Note: the PDK is modified. The flow below ran on IHP SG13G2 with a modified .lib file, in which the cells' delays, pin capacitances and power were randomly rescaled. The results are therefore not those of the original IHP SG13G2. The other PDK files (.lef, .gds, wire RC) are unchanged.

$ cat src/rtl/pc_sequencer_pkg.sv
// Shared types and constants for the program-counter sequencer.
package pc_sequencer_pkg;

    localparam int PC_W = 16;

    localparam logic [PC_W-1:0] DEF_RESET_VEC = 16'h0000;

    typedef enum logic [1:0] {
        ST_BOOT = 2'b00,
        ST_RUN  = 2'b01,
        ST_HALT = 2'b10
    } state_e;

endpackage

$ cat src/rtl/add16_nc.sv
// 16-bit ripple adder with carry-in and no carry-out.
module add16_nc
    import pc_sequencer_pkg::*;
(
    input  logic [PC_W-1:0] A,
    input  logic [PC_W-1:0] B,
    input  logic            I,
    output logic [PC_W-1:0] S
);

    logic [PC_W-1:0] c;

    assign c[0] = I;

    for (genvar i = 0; i < PC_W - 1; i++) begin : g_cell
        assign S[i]   = A[i] ^ B[i] ^ c[i];
        assign c[i+1] = (A[i] & B[i]) | (c[i] & (A[i] ^ B[i]));
    end

    // Cap cell: top bit sum only, carry-out deliberately dropped.
    assign S[PC_W-1] = A[PC_W-1] ^ B[PC_W-1] ^ c[PC_W-1];

endmodule

$ cat src/rtl/pc_sequencer.sv
// PC stage with boot/run/halt control feeding the fetch adder.
// Define PC_SEQ_WRAP_TRAP_EN to trap and halt on increment wrap.
module pc_sequencer
    import pc_sequencer_pkg::*;
#(
    parameter logic [PC_W-1:0] RESET_VEC   = DEF_RESET_VEC,
    parameter int unsigned     BOOT_CYCLES = 2
) (
    input  logic            clk,
    input  logic            rstn,
    input  logic            halt,
    input  logic            resume,
    input  logic            stall,
    input  logic            brEn,
    input  logic [PC_W-1:0] brOff,
    input  logic            jmpEn,
    input  logic [PC_W-1:0] jmpAddr,
    output logic [PC_W-1:0] pc,
    output logic            pcValid,
    output logic [PC_W-1:0] retAddr,
    output logic            halted,
    output logic            trap
);

    localparam logic [3:0] BOOT_INIT = 4'(BOOT_CYCLES - 1);

    state_e          state_q;
    logic [3:0]      cnt_q;
    logic [PC_W-1:0] pc_q;
    logic [PC_W-1:0] pc_d;
    logic [PC_W-1:0] add_b;
    logic            add_ci;
    logic            take_br;

    assign take_br = (state_q == ST_RUN) && !halt && !jmpEn && brEn;
    assign add_b   = take_br ? brOff : '0;
    assign add_ci  = !take_br;

    add16_nc u_next_add (
        .A (pc_q),
        .B (add_b),
        .I (add_ci),
        .S (pc_d)
    );

    add16_nc u_ret_add (
        .A (pc_q),
        .B ('0),
        .I (1'b1),
        .S (retAddr)
    );

`ifdef PC_SEQ_WRAP_TRAP_EN
    logic trap_q;
`endif

    always_ff @(posedge clk or negedge rstn) begin
        if (!rstn) begin
            state_q <= ST_BOOT;
            cnt_q   <= BOOT_INIT;
            pc_q    <= RESET_VEC;
`ifdef PC_SEQ_WRAP_TRAP_EN
            trap_q  <= 1'b0;
`endif
        end else begin
            case (state_q)
                ST_BOOT: begin
                    if (cnt_q == '0) state_q <= ST_RUN;
                    else cnt_q <= cnt_q - 4'd1;
                end
                ST_RUN: begin
                    if (halt) begin
                        state_q <= ST_HALT;
                    end else if (jmpEn) begin
                        pc_q <= jmpAddr;
                    end else if (brEn) begin
                        pc_q <= pc_d;
                    end else if (!stall) begin
                        pc_q <= pc_d;
`ifdef PC_SEQ_WRAP_TRAP_EN
                        if (pc_q == '1) begin
                            trap_q  <= 1'b1;
                            state_q <= ST_HALT;
                        end
`endif
                    end
                end
                ST_HALT: begin
                    if (resume && !halt) state_q <= ST_RUN;
                end
                default: state_q <= ST_HALT;
            endcase
        end
    end

    assign pc      = pc_q;
    assign pcValid = (state_q == ST_RUN);
    assign halted  = (state_q == ST_HALT);

`ifdef PC_SEQ_WRAP_TRAP_EN
    assign trap = trap_q;
`else
    assign trap = 1'b0;
`endif

endmodule

$ cat config.mk
export PLATFORM = ihp-sg13g2
export DESIGN_NAME = pc_sequencer
export DESIGN_NICKNAME = d
export VERILOG_FILES = /design/src/rtl/pc_sequencer_pkg.sv /design/src/rtl/add16_nc.sv /design/src/rtl/pc_sequencer.sv
export SDC_FILE = /design/constraint.sdc
export NUM_CORES = 1
export LEC_CHECK = 0
export BUFFER_PORTS_ARGS = -buffer_cell sg13g2_buf_2
export CAP_MARGIN = 20
export CELL_PAD_IN_SITES_DETAIL_PLACEMENT = 1
export CELL_PAD_IN_SITES_GLOBAL_PLACEMENT = 1
export CORE_UTILIZATION = 40
export DETAILED_ROUTE_END_ITERATION = 8
export LIB_FILES = /design/modified/sg13g2_stdcell_typ_1p20V_25C.lib
export PLACE_DENSITY_LB_ADDON = 0.1
export SLEW_MARGIN = 10
export SYNTH_ARGS = -nofsm -noshare
export SYNTH_HDL_FRONTEND = slang
export SYNTH_HIERARCHICAL = 1
export SYNTH_SLANG_ARGS = --single-unit
$ cat constraint.sdc
create_clock -name clk -period 9.2 [get_ports clk]
set_input_delay 2.3 -clock clk [delete_from_list [all_inputs] [get_ports clk]]
set_output_delay 2.3 -clock clk [all_outputs]
set_load 0.005 [all_outputs]
$ cat ihp-sg13g2_excerpts/config.mk
# Excerpt of ihp-sg13g2/config.mk
# A value set with ?= is a default, which the design's own settings replace.
export DONT_USE_CELLS += \
sg13g2_lgcp_1 \
sg13g2_sighold \
sg13g2_slgcp_1 \
sg13g2_dfrbp_2
export MIN_ROUTING_LAYER    ?= Metal2
export MAX_ROUTING_LAYER    ?= Metal5
$ cat ihp-sg13g2_excerpts/tech.lef
# Excerpt of ihp-sg13g2/lef/sg13g2_tech.lef
LAYER Metal2
  TYPE ROUTING ;
  DIRECTION VERTICAL ;
  PITCH 0.48 ;
  WIDTH 0.20 ;
END Metal2
LAYER Metal3
  TYPE ROUTING ;
  DIRECTION HORIZONTAL ;
  PITCH 0.42 ;
  WIDTH 0.20 ;
END Metal3
LAYER Metal4
  TYPE ROUTING ;
  DIRECTION VERTICAL ;
  PITCH 0.48 ;
  WIDTH 0.20 ;
END Metal4
LAYER Metal5
  TYPE ROUTING ;
  DIRECTION HORIZONTAL ;
  PITCH 0.42 ;
  WIDTH 0.20 ;
END Metal5
# Excerpt of ihp-sg13g2/lef/sg13g2_stdcell.lef
SITE CoreSite
  CLASS CORE ;
  SIZE 0.48 BY 3.78 ;
END CoreSite
$ cat ihp-sg13g2_excerpts/setRC.tcl
# Excerpt of ihp-sg13g2/setRC.tcl
# kohm/um and pF/um, for estimates until the routed wires are extracted.
set_layer_rc -layer Metal2 -resistance 2.53519E-03 -capacitance 1.69121E-04
set_layer_rc -layer Metal3 -resistance 1.54329E-03 -capacitance 1.82832E-04
set_layer_rc -layer Metal4 -resistance 6.31424E-04 -capacitance 1.66454E-04
set_layer_rc -layer Metal5 -resistance 6.84051E-04 -capacitance 8.57431E-05
set_wire_rc -signal -resistance 2.07259E-03 -capacitance 1.73072E-04
set_wire_rc -clock -resistance 2.48603E-03 -capacitance 1.44812E-04
$ cat ihp-sg13g2_excerpts/modified/cells.lib
/* modified .lib (not the original values) */
/* Excerpt of the modified library that the flow read. It holds, for a selection of cell families,
   the type with the most total area after synthesis. Some cells of the worst setup path after
   synthesis are included. Delay tables are given for some arcs of that path, cut to the rows and
   columns near its slews and loads. Of an arc's conditions, only those that set its delay on the
   path are kept. The other tables are samples, cut to their first index points. Other cells,
   attributes and tables are omitted. */
/* /design/modified/sg13g2_stdcell_typ_1p20V_25C.lib (modified) */
library (sg13g2_stdcell_typ_1p20V_25C) {
  delay_model : table_lookup;
  capacitive_load_unit (1,pf);
  leakage_power_unit : "1pW";
  time_unit : "1ns";
  voltage_unit : "1V";
  input_threshold_pct_fall : 50;
  input_threshold_pct_rise : 50;
  nom_voltage : 1.2;
  output_threshold_pct_fall : 50;
  output_threshold_pct_rise : 50;
  slew_lower_threshold_pct_fall : 20;
  slew_lower_threshold_pct_rise : 20;
  slew_upper_threshold_pct_fall : 80;
  slew_upper_threshold_pct_rise : 80;
  power_lut_template (POWER_7x7ds1) {
    variable_1 : input_transition_time;
    variable_2 : total_output_net_capacitance;
  }
  lu_table_template (TIMING_DELAY_7x7ds1) {
    variable_1 : input_net_transition;
    variable_2 : total_output_net_capacitance;
  }
  power_lut_template (passive_POWER_7x1ds1) {
    variable_1 : input_transition_time;
  }
  cell (sg13g2_a21oi_1) {
    area : 9.072;
    cell_leakage_power : 162.557;
    pin (Y) {
      direction : "output";
      function : "!((A1*A2)+B1)";
    }
    pin (A1) {
      direction : "input";
      capacitance : 0.00253169;
    }
    pin (A2) {
      direction : "input";
      capacitance : 0.00256157;
    }
    pin (B1) {
      direction : "input";
      capacitance : 0.00241776;
    }
  }
  cell (sg13g2_a221oi_1) {
    area : 14.5152;
    pin (Y) {
      direction : "output";
      function : "!((A1*A2)+(B1*B2)+C1)";
      timing () {
        related_pin : "B2";
        timing_sense : negative_unate;
        timing_type : combinational;
        when : "(A1 * !A2 * B1 * !C1)";
        cell_fall (TIMING_DELAY_7x7ds1) {
          index_1 ("0.0186, 0.0966");
          index_2 ("0.001, 0.0234");
          values ( \
            "0.041406, 0.119982", \
            "0.0664056, 0.15116" \
          );
        }
      }
    }
    pin (A1) {
      direction : "input";
      capacitance : 0.0024919;
    }
    pin (A2) {
      direction : "input";
      capacitance : 0.00252207;
    }
    pin (B1) {
      direction : "input";
      capacitance : 0.00245661;
    }
    pin (B2) {
      direction : "input";
      capacitance : 0.0025373;
    }
    pin (C1) {
      direction : "input";
      capacitance : 0.00239896;
    }
  }
  cell (sg13g2_and2_1) {
    area : 9.072;
    cell_leakage_power : 123.849;
    pin (X) {
      direction : "output";
      function : "(A*B)";
      timing () {
        related_pin : "B";
        timing_sense : positive_unate;
        timing_type : combinational;
        cell_rise (TIMING_DELAY_7x7ds1) {
          index_1 ("0.0186, 0.0966, 0.174");
          index_2 ("0.001, 0.0234, 0.039");
          values ( \
            "0.0722817, 0.142501, 0.186963", \
            "0.103818, 0.174842, 0.219361", \
            "0.125317, 0.197564, 0.242141" \
          );
        }
      }
    }
    pin (A) {
      direction : "input";
      capacitance : 0.00284767;
    }
    pin (B) {
      direction : "input";
      capacitance : 0.00284045;
    }
  }
  cell (sg13g2_buf_16) {
    area : 45.36;
    cell_leakage_power : 1066.75;
    pin (X) {
      direction : "output";
      function : "A";
      timing () {
        related_pin : "A";
        timing_sense : positive_unate;
        timing_type : combinational;
        cell_fall (TIMING_DELAY_7x7ds1) {
          index_1 ("0.0186, 0.0966");
          index_2 ("0.001, 0.3744");
          values ( \
            "0.0612292, 0.125673", \
            "0.0971523, 0.162851" \
          );
        }
      }
    }
    pin (A) {
      direction : "input";
      capacitance : 0.0122759;
    }
  }
  cell (sg13g2_dfrbpq_1) {
    area : 48.9888;
    cell_leakage_power : 607.514;
    pin (Q) {
      direction : "output";
      function : "IQ";
      timing () {
        related_pin : "CLK";
        timing_sense : non_unate;
        timing_type : rising_edge;
        cell_rise (TIMING_DELAY_7x7ds1) {
          index_1 ("0.0186, 0.0966");
          index_2 ("0.001, 0.0234");
          values ( \
            "0.190701, 0.270298", \
            "0.236537, 0.316836" \
          );
        }
      }
    }
    pin (CLK) {
      direction : "input";
      capacitance : 0.00218805;
      internal_power () {
        rise_power (passive_POWER_7x1ds1) {
          index_1 ("0.0186, 0.0966");
          values ( \
            "0.0106049, 0.0102341" \
          );
        }
      }
    }
    pin (D) {
      direction : "input";
      capacitance : 0.0011215;
    }
    pin (RESET_B) {
      direction : "input";
      capacitance : 0.00401846;
    }
    ff (IQ,IQN) {
      clear : "RESET_B'";
      clocked_on : "CLK";
      next_state : "D";
    }
  }
  cell (sg13g2_inv_1) {
    area : 5.4432;
    cell_leakage_power : 44.7323;
    pin (Y) {
      direction : "output";
      function : "!(A)";
      timing () {
        related_pin : "A";
        timing_sense : negative_unate;
        timing_type : combinational;
        cell_rise (TIMING_DELAY_7x7ds1) {
          index_1 ("0.0186, 0.0966, 0.174");
          index_2 ("0.001, 0.0234");
          values ( \
            "0.0178913, 0.0738603", \
            "0.0346551, 0.11082", \
            "0.0430296, 0.140096" \
          );
        }
      }
    }
    pin (A) {
      direction : "input";
      capacitance : 0.00232263;
    }
  }
  cell (sg13g2_mux2_1) {
    area : 18.144;
    cell_leakage_power : 268.51;
    pin (X) {
      direction : "output";
      function : "(!S*A0)+(S*A1)";
      timing () {
        related_pin : "A1";
        timing_sense : positive_unate;
        timing_type : combinational;
        cell_fall (TIMING_DELAY_7x7ds1) {
          index_1 ("0.0186, 0.0966");
          index_2 ("0.001, 0.0234");
          values ( \
            "0.130941, 0.231887", \
            "0.173711, 0.27599" \
          );
        }
      }
      internal_power () {
        related_pin : "S";
        rise_power (POWER_7x7ds1) {
          index_1 ("0.0186, 0.0966");
          index_2 ("0.001, 0.0234");
          values ( \
            "0.00626297, 0.00652559", \
            "0.00619995, 0.00644924" \
          );
        }
      }
    }
    pin (A0) {
      direction : "input";
      capacitance : 0.0020298;
    }
    pin (A1) {
      direction : "input";
      capacitance : 0.00210577;
    }
    pin (S) {
      direction : "input";
      capacitance : 0.00368673;
    }
  }
  cell (sg13g2_nand2_1) {
    area : 7.2576;
    cell_leakage_power : 62.5591;
    pin (Y) {
      direction : "output";
      function : "!(A*B)";
    }
    pin (A) {
      direction : "input";
      capacitance : 0.00265506;
    }
    pin (B) {
      direction : "input";
      capacitance : 0.00273987;
    }
  }
  cell (sg13g2_nand3b_1) {
    area : 12.7008;
    pin (Y) {
      direction : "output";
      function : "!(!A_N*B*C)";
      timing () {
        related_pin : "A_N";
        timing_sense : positive_unate;
        timing_type : combinational;
        cell_rise (TIMING_DELAY_7x7ds1) {
          index_1 ("0.0186, 0.0966, 0.174");
          index_2 ("0.001, 0.0234, 0.039");
          values ( \
            "0.0675367, 0.146985, 0.200283", \
            "0.108667, 0.188894, 0.242371", \
            "0.134787, 0.215557, 0.269107" \
          );
        }
      }
    }
    pin (A_N) {
      direction : "input";
      capacitance : 0.00204476;
    }
    pin (B) {
      direction : "input";
      capacitance : 0.00273524;
    }
    pin (C) {
      direction : "input";
      capacitance : 0.00275065;
    }
  }
  cell (sg13g2_nor2_1) {
    area : 7.2576;
    cell_leakage_power : 75.4604;
    pin (Y) {
      direction : "output";
      function : "!(A+B)";
    }
    pin (A) {
      direction : "input";
      capacitance : 0.00331434;
    }
    pin (B) {
      direction : "input";
      capacitance : 0.00318178;
    }
  }
  cell (sg13g2_nor4_2) {
    area : 21.7728;
    pin (Y) {
      direction : "output";
      function : "!(A+B+C+D)";
      timing () {
        related_pin : "A";
        timing_sense : negative_unate;
        timing_type : combinational;
        cell_rise (TIMING_DELAY_7x7ds1) {
          index_1 ("0.0186, 0.0966, 0.174");
          index_2 ("0.001, 0.0468");
          values ( \
            "0.144565, 0.501948", \
            "0.177658, 0.535756", \
            "0.199308, 0.56115" \
          );
        }
      }
    }
    pin (A) {
      direction : "input";
      capacitance : 0.00627718;
    }
    pin (B) {
      direction : "input";
      capacitance : 0.0062317;
    }
    pin (C) {
      direction : "input";
      capacitance : 0.00618255;
    }
    pin (D) {
      direction : "input";
      capacitance : 0.00603203;
    }
  }
  cell (sg13g2_o21ai_1) {
    area : 9.072;
    cell_leakage_power : 107.644;
    pin (Y) {
      direction : "output";
      function : "!((A1+A2)*B1)";
      timing () {
        related_pin : "A1";
        timing_sense : negative_unate;
        timing_type : combinational;
        cell_rise (TIMING_DELAY_7x7ds1) {
          index_1 ("0.0186, 0.0966");
          index_2 ("0.001, 0.0234, 0.039");
          values ( \
            "0.062831, 0.210209, 0.311125", \
            "0.0896274, 0.24067, 0.341852" \
          );
        }
      }
    }
    pin (A1) {
      direction : "input";
      capacitance : 0.00300068;
    }
    pin (A2) {
      direction : "input";
      capacitance : 0.00297313;
    }
    pin (B1) {
      direction : "input";
      capacitance : 0.00285657;
    }
  }
  cell (sg13g2_or2_1) {
    area : 9.072;
    cell_leakage_power : 83.8734;
    pin (X) {
      direction : "output";
      function : "(A+B)";
    }
    pin (A) {
      direction : "input";
      capacitance : 0.00199969;
    }
    pin (B) {
      direction : "input";
      capacitance : 0.00186067;
    }
  }
  cell (sg13g2_or4_1) {
    area : 14.5152;
    pin (X) {
      direction : "output";
      function : "(A+B+C+D)";
      timing () {
        related_pin : "A";
        timing_sense : positive_unate;
        timing_type : combinational;
        cell_fall (TIMING_DELAY_7x7ds1) {
          index_1 ("0.0186, 0.0966, 0.174");
          index_2 ("0.001, 0.0234");
          values ( \
            "0.264581, 0.388075", \
            "0.301764, 0.425228", \
            "0.328587, 0.452939" \
          );
        }
      }
    }
    pin (A) {
      direction : "input";
      capacitance : 0.00209616;
    }
    pin (B) {
      direction : "input";
      capacitance : 0.00202269;
    }
    pin (C) {
      direction : "input";
      capacitance : 0.00199616;
    }
    pin (D) {
      direction : "input";
      capacitance : 0.00192965;
    }
  }
  cell (sg13g2_tiehi) {
    area : 7.2576;
    cell_leakage_power : 60.9694;
    pin (L_HI) {
      direction : "output";
      function : "1";
    }
  }
  cell (sg13g2_xnor2_1) {
    area : 14.5152;
    cell_leakage_power : 276.569;
    pin (Y) {
      direction : "output";
      function : "!(A^B)";
      internal_power () {
        related_pin : "B";
        rise_power (POWER_7x7ds1) {
          index_1 ("0.0186, 0.0966");
          index_2 ("0.001, 0.0234");
          values ( \
            "0.00707965, 0.00705022", \
            "0.00677955, 0.00691986" \
          );
        }
      }
    }
    pin (A) {
      direction : "input";
      capacitance : 0.0059591;
    }
    pin (B) {
      direction : "input";
      capacitance : 0.00539361;
    }
  }
  cell (sg13g2_xor2_1) {
    area : 14.5152;
    pin (X) {
      direction : "output";
      function : "(A^B)";
      timing () {
        related_pin : "B";
        timing_sense : positive_unate;
        timing_type : combinational;
        when : "!A";
        cell_rise (TIMING_DELAY_7x7ds1) {
          index_1 ("0.0186, 0.0966");
          index_2 ("0.001, 0.0234");
          values ( \
            "0.0920763, 0.250117", \
            "0.130596, 0.291308" \
          );
        }
      }
    }
    pin (A) {
      direction : "input";
      capacitance : 0.00608999;
    }
    pin (B) {
      direction : "input";
      capacitance : 0.00544375;
    }
  }
}
The following results are with the modified .lib, not the original.
Yosys cells after proc, flatten, opt, wreduce, memory -nomap -nowiden
Index checks and enable logic that the tools add are counted.

word-level totals
  input port bits = 39
  word-level logic and storage cells = 139
  output and inout bits = 35
  register bits = 22

operators by class
  bitwise operators = 109
  muxes and demuxes = 8
  reduce and logical (&&, ||, !) cells = 12
  equal/unequal tests = 6
  add/sub/neg operators = 1

operators with widths
  kind                   count
  $mux W16               4
  $xor A1 B1 Y1          47
  $and A1 B1 Y1          44
  $or A1 B1 Y1           15
  $mux W2                3
  $pmux W2 S3            1
  $reduce_and A3 Y1      2
  $logic_and A1 B1 Y1    4
  $logic_not A4 Y1       1
  $ne A2 B2 Y1 const B   2
  $sub A4 B1 Y4 const B  1
  $logic_not A1 Y1       3
  $ne A3 B1 Y1 const B   1
  $not A1 Y1             3
  $eq A2 B1 Y1 const B   1
  $eq A2 B2 Y1 const B   1
  $logic_not A2 Y1       1
  $ne A2 B1 Y1 const B   1
  $reduce_and A2 Y1      1

Logic depth before layout (Yosys ltp)
  word-level depth = 40
  depth in mapped cells = 16
  gate-level depth less buffers = 15

Cells and area by module
The synthesis kept the hierarchy.

modules (own cells, without submodules)
  module        instances  sequential area each (um^2)  area an instance (um^2)  cells an instance
  add16_nc      2          0.0                          1,458.7                  134
  pc_sequencer  1          1,077.8                      2,229.9                  109

Worst setup path after synthesis
OpenSTA, ideal clock, no wires.

  path type = input port to flip-flop
  start point = input port jmpEn
  end point = register pc_q[15] (netlist: pc[15])
  buffers on the path = 2
  setup time = 0.153 ns
  arrival = 4.622 ns
  cell stages on the path = 16
  path slack = 4.425 ns
  cell sequence = buf_16 > nor4_2 > buf_8 > and2_1 > xor2_1 > nand3_1 > a21oi_2 > a221oi_1 > or4_1 > a21oi_2 > nor4_1 > nor4_1 > nand3b_1 > xnor2_1 > mux2_1 > mux2_1

on the way
  elaborated cells on any way between the ends = 72
  classes of those cells = eq/ne: 1; mux: 4; bitwise: 62; reduce/logical: 5

RTL lines
  element                             RTL line            text
  start: declaration                  pc_sequencer.sv:16  input logic jmpEn,
  $logic_not A1 Y1 *                  pc_sequencer.sv:35  assign take_br = (state_q == ST_RUN) && !halt && !jmpEn && brEn;
  $logic_and A1 B1 Y1 * (2 in a row)  pc_sequencer.sv:35
  $mux W16 *                          pc_sequencer.sv:36  assign add_b = take_br ? brOff : '0;
  via add_b[6]                        pc_sequencer.sv:31  logic [PC_W-1:0] add_b;
  $xor A1 B1 Y1                       add16_nc.sv:17      assign c[i+1] = (A[i] & B[i]) | (c[i] & (A[i] ^ B[i]));
  $and A1 B1 Y1                       add16_nc.sv:17
  $or A1 B1 Y1 *                      add16_nc.sv:17
  $and A1 B1 Y1 *                     add16_nc.sv:17
  (+12 left out)                      n/a
  $or A1 B1 Y1 *                      add16_nc.sv:17
  $and A1 B1 Y1 *                     add16_nc.sv:17
  $or A1 B1 Y1 *                      add16_nc.sv:17
  $xor A1 B1 Y1 *                     add16_nc.sv:21      assign S[PC_W-1] = A[PC_W-1] ^ B[PC_W-1] ^ c[PC_W-1];
  via pc_d[15]                        pc_sequencer.sv:30  logic [PC_W-1:0] pc_d;
  $mux W16                            pc_sequencer.sv:78  end else if (!stall) begin
  $mux W16 *                          pc_sequencer.sv:76  end else if (brEn) begin
  $mux W16 *                          pc_sequencer.sv:74  end else if (jmpEn) begin
  end signal: assignment              pc_sequencer.sv:75  pc_q <= jmpAddr;
  end signal: assignment              pc_sequencer.sv:77  pc_q <= pc_d;
  end signal: assignment              pc_sequencer.sv:79  pc_q <= pc_d;
  end: declaration                    pc_sequencer.sv:29  logic [PC_W-1:0] pc_q;

The timed path passes the listed nets; every way through them passes the cells marked *. The select of a mux whose other input is x is not followed.
A chain may end at the register's enable or synchronous reset.

Worst setup path after layout
Same ends and word-level chain as after synthesis.

Use of the excerpt's cells after synthesis
instances and area
  cell                           count  total area (um^2)
  dfrbpq_1                       22     1,077.8
  xnor2_1                        56     812.9
  mux2_1                         34     616.9
  nor2_1                         41     297.6
  and2_1                         28     254.0
  a21oi_1                        23     208.7
  nand2_1                        27     196.0
  o21ai_1                        18     163.3
  a221oi_1                       10     145.2
  buf_16                         3      136.1
  xor2_1                         8      116.1
  or2_1                          10     90.7
  inv_1                          16     87.1
  nand3b_1                       6      76.2
  nor4_2                         3      65.3
  or4_1                          2      29.0
  tiehi                          1      7.3
  types not in the excerpt (16)  69     767.3
  all cells                      377    5,147.3

Worst setup path after synthesis, arc by arc
OpenSTA, ideal clock, no wires.

start of the path
  path type = input port to flip-flop
  arrival at the input port = 2.3000 ns

arc by arc
  cell      arc     transitions  input transition (ns)  load capacitance (pF)  arc delay (ns)  output arrival (ns)
  buf_16    A->X    fall->fall   0.0000                 0.0332                 0.0582          2.3582
  nor4_2    A->Y    fall->rise   0.0209                 0.0266                 0.3451          2.7033
  buf_8     A->X    rise->rise   0.3657                 0.0285                 0.1664          2.8698
  and2_1    B->X    rise->rise   0.0417                 0.0173                 0.1329          3.0026
  xor2_1    B->X    rise->rise   0.0834                 0.0088                 0.1802          3.1829
  nand3_1   C->Y    rise->fall   0.1242                 0.0046                 0.1381          3.3209
  a21oi_2   B1->Y   fall->rise   0.0859                 0.0078                 0.0697          3.3906
  a221oi_1  B2->Y   rise->fall   0.0567                 0.0021                 0.0576          3.4482
  or4_1     A->X    fall->fall   0.0562                 0.0080                 0.3209          3.7691
  a21oi_2   B1->Y   fall->rise   0.0823                 0.0149                 0.0873          3.8564
  nor4_1    A->Y    rise->fall   0.0790                 0.0033                 0.0816          3.9380
  nor4_1    B->Y    fall->rise   0.0546                 0.0021                 0.1759          4.1140
  nand3b_1  A_N->Y  rise->rise   0.1312                 0.0054                 0.1362          4.2502
  xnor2_1   B->Y    rise->fall   0.0565                 0.0020                 0.0723          4.3224
  mux2_1    A0->X   fall->fall   0.0500                 0.0021                 0.1532          4.4757
  mux2_1    A1->X   fall->fall   0.0448                 0.0011                 0.1459          4.6215

at the end point
  arrival = 4.6215 ns
  required time = 9.0466 ns
  path slack = 4.4251 ns

The following results are with the modified .lib, not the original.
==> flow_metrics.env <==
export IMPL_status="completed"
export IMPL_root_buffer="buf_4"
export IMPL_firstDrtPassIters=4
export IMPL_die_h_um=148
export IMPL_holdCritPathClass="reg2reg"
export IMPL_port_buffers=72
export IMPL_antenna_found_initial=0
export IMPL_worstHoldPathCells=1
export IMPL_cts_sinks=22
export IMPL_holdWs_ns=0.376
export IMPL_use_metal2_pct=20.1
export IMPL_drt_total_wl_um=11700
export IMPL_synth_avg_cell_area_um2=13.7
export IMPL_clkTransAtPathRegs_ns=0.04
export IMPL_syn_inst=377
export IMPL_grt_pass1_wl_um=19100
export IMPL_ctsResizeCount=0
export IMPL_multi_input_area_um2=3670
export IMPL_worst_setup_path_start_kind="input pin"
export IMPL_antennaDiodeCount=0
export IMPL_post_route_period_util_pct=52.3
export IMPL_max_cap_violations=0
export IMPL_fin_setup_tns_ns=0
export IMPL_relSlewSlack_pct=90.2
export IMPL_gp_congestion=0.488
export IMPL_nets=551
export IMPL_cp_arrival_ns=4.85
export IMPL_dr_first_iter_drc_count=141
export IMPL_final_cell_area_um2=6120
export IMPL_holdBufCountCts=0
export IMPL_cts_setup_buffers=0
export IMPL_cts_buffer_depth=2
export IMPL_post_dp_hpwl_um=9750
export IMPL_floorplan_initialDensity_pct=41.6
export IMPL_grtUsageTotal_pct=7.44
export IMPL_ir_worst_vdd_mv=0.991
export IMPL_die_width_um=148
export IMPL_grt_max_degree=9
export IMPL_synth_seq_area_share_pct=20.9
export IMPL_path_class="in2reg"
export IMPL_worst_pin_slew_ns=0.245
export IMPL_yosys_register_bits=22
export IMPL_rsz0062_at_grt="no"
export IMPL_power_density_nw_per_um2=106
export IMPL_cts_tree="built"
export IMPL_final_min_clock_period_ns=4.81
export IMPL_clkLatencyLatePin_ns=0.18
export IMPL_regArea_um2=1080
export IMPL_p_leak_nw=381
export IMPL_drv_fanout=0
export IMPL_via_count=2804
export IMPL_grt_busiest_layer="Metal2"
export IMPL_critPathCaptureType="register"
export IMPL_ios=74
export IMPL_via_per_inst=5.48
export IMPL_synth_main_ff_cell="dfrbpq_1"
export IMPL_synth_cell_type_count=33
export IMPL_syn_area_um2=5150
export IMPL_hold_viol=0
export IMPL_fmax_mhz=208
export IMPL_rr_worst_depth=16
export IMPL_die_area_um2=22000
export IMPL_grtUsagemetal4_pct=0
export IMPL_required_ns=9.24
export IMPL_rows=29
export IMPL_drc=0
export IMPL_final_max_slew_viol_count=0
export IMPL_critPathMaxFanout=8
export IMPL_ys_warnings_count=5
export IMPL_cts_htree_levels=2
export IMPL_grt_pass1_vias=2932
export IMPL_core_area_um2=12400
export IMPL_cts_made_buffers=5
export IMPL_grt_overflow_total=0
export IMPL_finalSetupViolations=0
export IMPL_syn_to_final_growth_pct=19.0
export IMPL_finalClockSkew_ns=0.00693
export IMPL_placed_area_um2=6040
export IMPL_wire_per_inst_um=22.8
export IMPL_nFillCells=946
export IMPL_grtUsagemetal3_pct=10.8
export IMPL_ant_nets=0
export IMPL_layout_drive_gt1_share_pct=16.8
export IMPL_taps=0
-- per-layer routing --
| layer | routed length (um) | vias up |
|---|---|---|
| Metal5 | 0 | - |
| Metal4 | 217 | 0 |
| Metal3 | 4810 | 38 |
| Metal2 | 6650 | 1249 |
| Metal1 | - | 1517 |
-- critical path, cell delays in order --
cell,delay [ns]
buf_2,0.09
nor4_2,0.26
buf_1,0.22
and2_1,0.19
xor2_1,0.20
nand3_1,0.16
a21oi_2,0.08
a221oi_1,0.07
or4_1,0.33
a21oi_2,0.10
nor4_1,0.09
nor4_1,0.19
nand3b_1,0.15
xnor2_1,0.08
mux2_1,0.17
mux2_1,0.15
-- cells in the mapped netlist (all sizes together), types with 7 or more instances --
library cell	instances	share of area, %
a21oi	28	5.5
a221oi	10	2.8
and2	28	4.9
buf	18	5.8
dfrbpq	22	21
inv	16	1.7
mux2	34	12
nand2	27	3.8
nand2b	7	1.2
nor2	42	6.0
nor4	10	2.7
o21ai	18	3.2
or2	10	1.8
xnor2	56	16
xor2	8	2.3
-- where the power goes --
group / internal (mW) / switching [mW] / total, mW
Clock: 0.0233 / 0.0221 / 0.0457
Combinational: 0.196 / 0.184 / 0.381
Sequential: 0.181 / 0.0439 / 0.225
-- final timing paths --
check                                            start                   end  slack, ns
worst max-delay path                             jmpEn    pc[15]$_DFFE_PN0P_       4.39
worst min-delay path              cnt_q[3]$_DFFE_PN0P_  cnt_q[3]$_DFFE_PN0P_       0.38
worst max register to register  state_q[0]$_DFFE_PN0P_    pc[15]$_DFFE_PN0P_       6.24
worst min register to register    cnt_q[3]$_DFFE_PN0P_  cnt_q[3]$_DFFE_PN0P_       0.38
max in group asynchronous                         rstn     pc[8]$_DFFE_PN0P_       6.37
min in group asynchronous                         rstn     pc[3]$_DFFE_PN0P_       2.29
-- flip-flops by register name, summed over array words and instances, names as in the netlist --
name / count
pc: 16
state_q: 2
cnt_q: 4
-- cells in the final DEF (no fill, tap or decap), drive strengths merged --
| cell type | count |
|---|---|
| buf | 96 |
| xnor2 | 56 |
| tielo | 54 |
| nor2 | 42 |
| mux2 | 34 |
| and2 | 28 |
| a21oi | 28 |
| nand2 | 27 |
| dfrbpq | 22 |
| inv | 18 |
| o21ai | 18 |
| or2 | 10 |
| a221oi | 10 |
| nor4 | 10 |
| xor2 | 8 |
| nand2b | 7 |
| a21o | 6 |
| nand3b | 6 |
| and3 | 6 |
| nor3 | 5 |
| nand3 | 4 |
| or3 | 4 |
| a22oi | 4 |
| tiehi | 3 |
| nor2b | 2 |
| and4 | 2 |
| or4 | 2 |
-- cell families (layout without fill, tap and decap cells) --
| kind of cell | Yosys count | in the layout | share of synthesized area, % |
|---|---|---|---|
| simple gates | 155 | 155 | 27.5 |
| compound gates | 66 | 66 | 13.8 |
| xor+xnor | 64 | 64 | 18.0 |
| mux | 34 | 34 | 12.0 |
| buf+inv | 34 | 114 | 7.47 |
| flops | 22 | 22 | 20.9 |
| other cells | 2 | 57 | 0.282 |
-- per-stage QoR --
step	setup WS, ns	utilization [%]	power (mW)	cells
3_3_place_gp	4.29	48.8	0.603	505
4_1_cts	4.40	49.5	0.661	512
3_5_place_dp	4.20	48.8	0.612	505
6_report	4.39	49.5	0.651	512
5_1_grt	4.13	49.5	0.716	512
2_1_floorplan	4.43	-	0.480	432
-- final cells by class --
class                           count  area share (%)
Tie cell                           57            6.76
Inverter                           16            1.42
Timing Repair Buffer               91            12.9
Clock inverter                      2           0.178
Sequential cell                    22            17.6
Multi-Input combinational cell    319            59.9
Clock buffer                        5            1.19
No activity file was read; power rests on OpenSTA's default activity.
